$ cat src/rtl/keypad_encoder.sv
// Debounced 10-key digit entry for the oven timer: one load strobe per accepted
// key press, with the entered-digit count saturating at three.
module keypad_encoder #(
  parameter int unsigned DEBOUNCE_CYCLES = 4
) (
  input  logic       clock,
  input  logic       clrn,
  input  logic [9:0] keys,
  input  logic       en,
  input  logic       entry_clr,
  output logic [3:0] data,
  output logic       loadn,
  output logic [1:0] digit_count,
  output logic       full
);

  typedef enum logic [1:0] {
    IDLE     = 2'd0,
    DEBOUNCE = 2'd1,
    LOAD     = 2'd2,
    RELEASE  = 2'd3
  } state_t;

  localparam logic [7:0] DB_LIMIT = 8'(DEBOUNCE_CYCLES);

  state_t     state_q;
  logic [9:0] keys_q;
  logic [3:0] key_q;
  logic [7:0] cnt_q;
  logic [3:0] data_q;
  logic       loadn_q;
  logic [1:0] digit_count_q;
  logic [1:0] digit_count_d;

  logic [3:0] ones_s;
  logic [3:0] sample_idx_s;
  logic       sample_single_s;
  logic       sample_none_s;
  logic [7:0] cnt_inc_s;
  logic       cnt_done_s;
  logic       full_s;

  function automatic logic [3:0] count_ones(input logic [9:0] v);
    logic [3:0] n;
    n = 4'd0;
    for (int i = 0; i < 10; i++) begin
      n = n + {3'd0, v[i]};
    end
    return n;
  endfunction

  // Only meaningful for single samples; picks the highest set line otherwise.
  function automatic logic [3:0] key_index(input logic [9:0] v);
    logic [3:0] idx;
    idx = 4'd0;
    for (int i = 0; i < 10; i++) begin
      if (v[i]) begin
        idx = 4'(i);
      end else begin
        idx = idx;
      end
    end
    return idx;
  endfunction

  assign ones_s          = count_ones(keys_q);
  assign sample_idx_s    = key_index(keys_q);
  assign sample_single_s = (ones_s == 4'd1);
  assign sample_none_s   = (ones_s == 4'd0);
  assign cnt_inc_s       = cnt_q + 8'd1;
  assign cnt_done_s      = (cnt_inc_s == DB_LIMIT);
  assign full_s          = (digit_count_q == 2'd3);

  // Input sampling stage: every decision below looks at keys_q only.
  always_ff @(posedge clock or negedge clrn) begin
    if (!clrn) begin
      keys_q <= 10'd0;
    end else begin
      keys_q <= keys;
    end
  end

  // Digit counter next value: cancel beats the increment made during LOAD.
  always_comb begin
    digit_count_d = digit_count_q;
    if (entry_clr) begin
      digit_count_d = 2'd0;
    end else if ((state_q == LOAD) && (digit_count_q != 2'd3)) begin
      digit_count_d = digit_count_q + 2'd1;
    end else begin
      digit_count_d = digit_count_q;
    end
  end

  // Digit counter register.
  always_ff @(posedge clock or negedge clrn) begin
    if (!clrn) begin
      digit_count_q <= 2'd0;
    end else begin
      digit_count_q <= digit_count_d;
    end
  end

  // Press/debounce/load/release sequencer with registered strobe and digit.
  always_ff @(posedge clock or negedge clrn) begin
    if (!clrn) begin
      state_q <= IDLE;
      key_q   <= 4'd0;
      cnt_q   <= 8'd0;
      data_q  <= 4'd0;
      loadn_q <= 1'b1;
    end else begin
      loadn_q <= 1'b1;
      case (state_q)
        IDLE: begin
          if (en && sample_single_s) begin
            key_q   <= sample_idx_s;
            cnt_q   <= 8'd0;
            state_q <= DEBOUNCE;
          end else begin
            state_q <= IDLE;
          end
        end
        DEBOUNCE: begin
          if (!en || !sample_single_s || (sample_idx_s != key_q)) begin
            state_q <= IDLE;
          end else if (cnt_done_s) begin
            cnt_q <= 8'd0;
            // A full entry swallows the press but still waits for its release.
            if (full_s) begin
              state_q <= RELEASE;
            end else begin
              state_q <= LOAD;
              loadn_q <= 1'b0;
              data_q  <= key_q;
            end
          end else begin
            cnt_q <= cnt_inc_s;
          end
        end
        LOAD: begin
          cnt_q   <= 8'd0;
          state_q <= RELEASE;
        end
        RELEASE: begin
          if (!sample_none_s) begin
            cnt_q <= 8'd0;
          end else if (cnt_done_s) begin
            cnt_q   <= 8'd0;
            state_q <= IDLE;
          end else begin
            cnt_q <= cnt_inc_s;
          end
        end
        default: begin
          state_q <= IDLE;
          cnt_q   <= 8'd0;
        end
      endcase
    end
  end

  assign data        = data_q;
  assign loadn       = loadn_q;
  assign digit_count = digit_count_q;
  assign full        = full_s;

endmodule

$ cat config.mk
export PLATFORM = asap7
export DESIGN_NAME = keypad_encoder
export DESIGN_NICKNAME = d
export VERILOG_FILES = /design/src/rtl/keypad_encoder.sv
export SDC_FILE = /design/constraint.sdc
export NUM_CORES = 1
export LEC_CHECK = 0
export BUFFER_PORTS_ARGS = -buffer_cell BUFx3_ASAP7_75t_R
export CORE_AREA = 3 3 10.3 10.5
export CORNER = TC
export DETAILED_ROUTE_END_ITERATION = 8
export DIE_AREA = 0 0 13.3 13.5
export GPL_TIMING_DRIVEN = 0
export PLACE_DENSITY = 0.75
export SLEW_MARGIN = 5
export SYNTH_ARGS = -nofsm -noshare
export SYNTH_HDL_FRONTEND = slang
export SYNTH_SLANG_ARGS = --single-unit
$ cat constraint.sdc
# times in ps, capacitances in fF
create_clock -name clock -period 722 [get_ports clock]
set_clock_uncertainty 5 [all_clocks]
set_input_delay 36.1 -clock clock [delete_from_list [all_inputs] [get_ports clock]]
set_output_delay 36.1 -clock clock [all_outputs]
set_load 0.5 [all_outputs]
== Yosys cells after proc, flatten, opt, wreduce, memory -nomap -nowiden ==
Cells that the tools add are included.

* Register bits: 31
* Bits of input ports: 14
* Output and inout bits: 8
* Word-level logic and storage cells: 73

* $add $sub $neg: 11
* Equal/unequal tests: 13
* Muxes and demuxes: 27
* Bitwise operators: 2
* Reduce and logical (&&, ||, !) cells: 13

{| class="wikitable"
|+ Operators with widths
! cell !! count
|-
| 4-bit two-way mux || 8
|-
| 8-bit two-way mux || 4
|-
| 8-bit case mux with 4 select lines || 1
|-
| 4-bit by 1-bit adder with 4-bit output || 6
|-
| 2-bit two-way mux || 6
|-
| 2-bit inequality test, second input constant || 5
|-
| 8-bit by 1-bit adder with 8-bit output, second input constant || 1
|-
| 8-bit by 3-bit == test with 1-bit output, second input constant || 1
|-
| 2-bit case mux with 4 select lines || 1
|-
| 1-bit two-way mux || 7
|-
| 2-bit == test, second input constant || 3
|-
| 3-bit by 1-bit adder with 4-bit output || 1
|-
| 4-bit by 1-bit == test with 1-bit output, second input constant || 1
|-
| 4-bit zero test || 1
|-
| 4-bit inequality test || 1
|-
| 2-bit AND reduction || 2
|-
| 4-bit AND reduction || 1
|-
| 2-bit by 1-bit adder with 3-bit output || 1
|-
| 3-bit inequality test, second input constant || 1
|-
| 3-bit AND reduction || 1
|-
| 1-bit by 1-bit adder with 2-bit output || 1
|-
| 2-bit by 1-bit adder with 2-bit output, second input constant || 1
|-
| 2-bit by 1-bit == test with 1-bit output, second input constant || 1
|-
| 1-bit logical AND || 2
|-
| 5 further kinds || 8
|}

== Logic depth before layout (Yosys ltp) ==
* Depth in word-level cells: 15
* Gate-level depth with buffers: 12

== Worst setup path after synthesis ==
Ideal clock, no wire load.

* Kind: register to register
* Start: register keys_q[3]
* End: register data_q[0], in the netlist data[0]
* Arrival: 515.9 ps
* Required time: 698.1 ps
* Path slack: 182.3 ps
* Cell stages (with the launch flop): 13
* Path through: DFFASRHQNx1 INVx1 FAx1 FAx1 INVx1 FAx1 XOR2x2 OR4x1 AO211x2 AO21x2 BUFx6f NOR3x1 OA21x2

* Cells in the longest elaborated chain, start to end: 13
* Elaborated cells on any way between the ends: 21
* Classes of those cells: add/sub (7); eq/ne (2); mux (7); bitwise (1); reduce/logical (4)

{| class="wikitable"
|+ Ends and longest elaborated chain
! element !! line !! source
|-
| start, declared || 27 || <nowiki>logic [9:0] keys_q;</nowiki>
|-
| start signal, assigned || 79 || <nowiki>keys_q <= keys;</nowiki>
|-
| 3-bit by 1-bit adder with 4-bit output || 47 || <nowiki>n = n + {3'd0, v[i]};</nowiki>
|-
| 4-bit by 1-bit adder with 4-bit output (6 in series) || 47 ||
|-
| 4-bit by 1-bit == test with 1-bit output || 68 || <nowiki>assign sample_single_s = (ones_s == 4'd1);</nowiki>
|-
| 1-bit zero test || 125 || <nowiki>if (!en || !sample_single_s || (sample_idx_s != key_q)) begin</nowiki>
|-
| 1-bit logical OR || 125 ||
|-
| 1-bit logical OR (*) || 125 ||
|-
| 1-bit NOT (no source line) (*) || - ||
|-
| 4-bit AND reduction (no source line) (*) || - ||
|-
| end signal, assigned || 135 || <nowiki>data_q <= key_q;</nowiki>
|-
| end, declared || 30 || <nowiki>logic [3:0] data_q;</nowiki>
|}

Every way passes the cells marked *; elsewhere a longest branch is shown, timed or not.
A chain may end at the register's enable or synchronous reset.

== Worst setup path after layout ==
* Start: register keys_q[1]
* End: register data_q[3], in the netlist data[3]

* Cells in the longest elaborated chain, start to end: 15
* Elaborated cells on any way between the ends: 25
* Classes of those cells: add/sub (9); eq/ne (2); mux (9); bitwise (1); reduce/logical (4)

{| class="wikitable"
|+ Ends and longest elaborated chain
! element !! line
|-
| 1-bit by 1-bit adder with 2-bit output || 47
|-
| 2-bit by 1-bit adder with 3-bit output || 47
|-
| 3-bit by 1-bit adder with 4-bit output || 47
|-
| 4-bit by 1-bit adder with 4-bit output (6 in series) || 47
|-
| 4-bit by 1-bit == test with 1-bit output || 68
|-
| 1-bit zero test || 125
|-
| 1-bit logical OR || 125
|-
| 1-bit logical OR (*) || 125
|-
| 1-bit NOT (no source line) (*) || -
|-
| 4-bit AND reduction (no source line) (*) || -
|}

Marks and branches as above.

==> results.txt <==
- After clock tree synthesis, the clock-pin slew on the worst setup and hold paths is 31 ps.
- The count of nets left with antenna violations once routing finished came out at 0.
- Hold violation total from the final report: 0
* CTS tree: built
- In the routed design, unresolved DRC markers number 0.
- The initialized floorplan defines 26 standard-cell rows.
* Number of global-route vias before repair: 2027
- The critical path starts at keys_q[1].
* Final weighted congestion in routability-driven placement: 0.5254
- For the final routed database, the setup TNS stands at 0 ps.
- Once placement finished, the instance area stood at 32.81 sq um.
- Crit path kind: reg -> reg
- Dividing total power by cell area gives a power density of 2799 mW/mm^2.
- Crit-path most repeated cell: FAx1_ASAP7_75t_R
- Setup repair after global routing left no endpoint under its margin.
* Synth warn: 1
- At the end of the flow the core is filled with cells to 69.78%.
- Class of the tightest hold or removal check: in -> async
- Leaving out fill and tap cells, the most frequent cell in the layout is INVx1_ASAP7_75t_R.
- Critical path's top delay family: adder cells
- Post-Syn Instances: 205
* Worst IR drop on VDD: 0.7764 mV
* Detailed-routing iteration count for the pre-antenna-repair pass: 2
* Die height: 13.50 um
- Flop and latch count out of synthesis: 31
* Total track usage: 4.062%
- For the worst setup path, the data required time is 755 ps.
- Root Driver: BUFx2_ASAP7_75t_R
- Setup violations remaining at the end of the flow were counted as 0.
* Syn-to-layout area delta: 25.96%
- The worst path needs 595.6 ps of the cycle, external delays included.
- Reg-to-reg critical path startpoint: keys_q[1]
- In this run, the number of DRC markers left after iteration 0 of detailed routing was 54.
* Total clock buffers created by CTS: 5
* M3 routed wirelength: 275 um
- Number of buffers added on ports: 21
* CP Capture Type: register
* Core region area: 50.80 sq um
* Overall routed net length: 562 um
* Most frequent cells in the layout: INVx1_ASAP7_75t_R, BUFx2_ASAP7_75t_R, DFFASRHQNx1_ASAP7_75t_R, TIEHIx1_ASAP7_75t_R, BUFx3_ASAP7_75t_R
- After legalization and detailed placement, the total HPWL measured 411.1 um.
- Clock tree synthesis found a total of 31 sinks.
- Average size of a mapped cell: 0.1373 sq um
- 22 I/O pins were placed.
- Among all flip-flop cells after synthesis, the most frequent one is DFFASRHQNx1_ASAP7_75t_R.
- For the pin with the worst max-slew slack, the measured transition is 98.01 ps.
- In this design, the stage delay of the slowest critical-path cell is 87 ps.
- CP Data Arrival Time: 628 ps
- The floorplan step set the die width to 13.30 um.
- For this run, the post-layout net count is 307.
- With fillers left out, the area of the finished cells amounts to 35.44 sq um.
- Via density per instance: 6.261
- The slowest stage of the critical path belongs to the cell FAx1_ASAP7_75t_R.
- N_diodes: 0
* Final Max Tran Viols: 0
- In the final layout, the share of cells above drive strength 1 is 37.37%.
* Result of the run: completed
* Wire length of the first global-routing pass: 946 um
- Sequential elements use 41.76% of the synthesized area.
- Timing would allow up to 1679 MHz.
* Crit-path cells: INVx1 -> FAx1 -> FAx1 -> INVx1 -> FAx1 -> XOR2x2 -> OR4x1 -> AO211x2 -> AO21x2 -> BUFx6f -> NOR3x1 -> OA21x2
* Cell Area, Synth: 28.14 sq um
- Slew Limit Headroom: 69.37%
- Summed over all layers, the global routing overflow is 0.
- Detail-routed net length per standard cell: 1.648 um
- In this run the number of H-tree levels came out at 2.
- Post-CTS repair changed the size of 0 cells.
- Dividing the final minimum period by the clock period gives 82.49%.
* Clock Path Buffers: 2
* Via total after detailed routing: 2135
* Buf+Inv Stages, Crit Path: 3
- Summed over all nets, wire length on M4 after detailed routing comes to 69 um.
* Netlist cell types: 32
- Critical Path Start Type: register
- In the synthesized netlist the async set-or-reset flop fraction comes to 100.0%.
- Initial Utilization: 55.40%
- Maximum number of pins on one net before global-route repair: 19
- After detailed routing, the wire length on M2 is 201 um.
- Across the run, the number of max-cap violations was 0.
- Clock latency on the worst-skew pair: 53 ps
- Total die area: 179.6 sq um
- The analysis attributes to cell leakage a power of 27.89 nW.
- Of all nets on the critical path, the largest fanout is 10.
state kept, by name, summed over array words and instances, names as in the netlist:
signal and cells:
state_q 2, keys_q 10, data 4, key_q 4, loadn 1, digit_count 2
cnt_q 8
path summary, 6_finish.rpt:
check                       endpoint  slack, ps  cells after the start
min                         cnt_q[5]          6                      3
min reg2reg                 key_q[1]         59                      1
min in group clock         keys_q[1]          7                      3
max in group asynchronous   key_q[2]        636                      4
max                          data[3]        126                     12
max reg2reg                  data[3]        126                     12
worst register-to-register path, delay by kind of cell, from the launching register on:
family	cells	stage delay, ps
fa+ha+maj	3	229
flops	1	66
simple gates	2	71
xor+xnor	1	48
buf+inv	3	67
compound gates	3	95
cell usage after synthesis, types with 3 or more instances:
cell / number / share of area, %
OR3x1_ASAP7_75t_R: 12 / 3.7
NOR2x1_ASAP7_75t_R: 3 / 0.93
AO21x1_ASAP7_75t_R: 7 / 2.2
AND4x1_ASAP7_75t_R: 4 / 1.5
OA211x2_ASAP7_75t_R: 9 / 3.7
OAI21x1_ASAP7_75t_R: 8 / 3.3
AND3x1_ASAP7_75t_R: 10 / 3.1
OA21x2_ASAP7_75t_R: 21 / 7.6
AND2x2_ASAP7_75t_R: 4 / 1.2
AOI21x1_ASAP7_75t_R: 3 / 1.2
BUFx2_ASAP7_75t_R: 4 / 1.0
DFFASRHQNx1_ASAP7_75t_R: 31 / 42
INVx1_ASAP7_75t_R: 39 / 6.1
AND5x1_ASAP7_75t_R: 3 / 1.2
BUFx6f_ASAP7_75t_R: 3 / 1.6
OR4x1_ASAP7_75t_R: 13 / 4.7
NOR3x1_ASAP7_75t_R: 3 / 1.7
FAx1_ASAP7_75t_R: 5 / 3.6
NAND2x1_ASAP7_75t_R: 6 / 1.9
logic make-up (layout without fill, tap and decap cells):
group / Yosys count / count (layout) / share of synthesized area [%]
AO/OA/AOI/OAI: 57 / 57 / 22.95
AND/OR/NAND/NOR: 60 / 60 / 20.62
other: 1 / 31 / 0.1554
buffers and inverters: 48 / 102 / 9.171
XOR/XNOR: 3 / 3 / 1.710
flip-flops: 31 / 31 / 41.76
adder cells (fa/ha/maj): 5 / 5 / 3.627
power breakdown:
| group | internal (mW) | total (mW) | switching (mW) |
|---|---|---|---|
| Sequential | 0.0368 | 0.0384 | 0.00163 |
| Clock | 0.0180 | 0.0362 | 0.0183 |
| Combinational | 0.0123 | 0.0246 | 0.0123 |
cell type report:
cell class,instances,area [sq um]
tie,31,1.356
timing repair buffer,46,3.660
multi-input combinational,125,13.76
fill,286,15.35
clock buffer,7,0.7436
sequential,31,11.75
buffer,8,0.8165
tap,52,1.516
clock inverter,1,0.07290
inverter,40,1.764
timing repair:
action                     CTS  global route
setup endpoints to repair    0             0
hold endpoints to repair    43             0
setup buffers                0             0
hold buffers                25             0
metal layers:
metal	track usage, %	share of wire [%]	vias to the layer above
M1	-	-	834
M3	7.888	49	101
M5	1.306	2.7	0
M4	2.491	12	13
M6	0	0	0
M2	8.148	36	1187
M7	0	0	-
per-stage QoR:
stage	instances	setup WS (ps)	total power, mW	hold slack [ps]
3_5_place_dp	308	131.7	0.06176	35.26
2_1_floorplan	235	182.3	0.05693	4.432
4_1_cts	341	125.8	0.09939	4.534
5_1_grt	341	106.9	0.1029	3.041
3_3_place_gp	308	145.6	0.06129	35.20
6_report	341	126.4	0.09921	5.560
(Power assumes the default switching activity.)
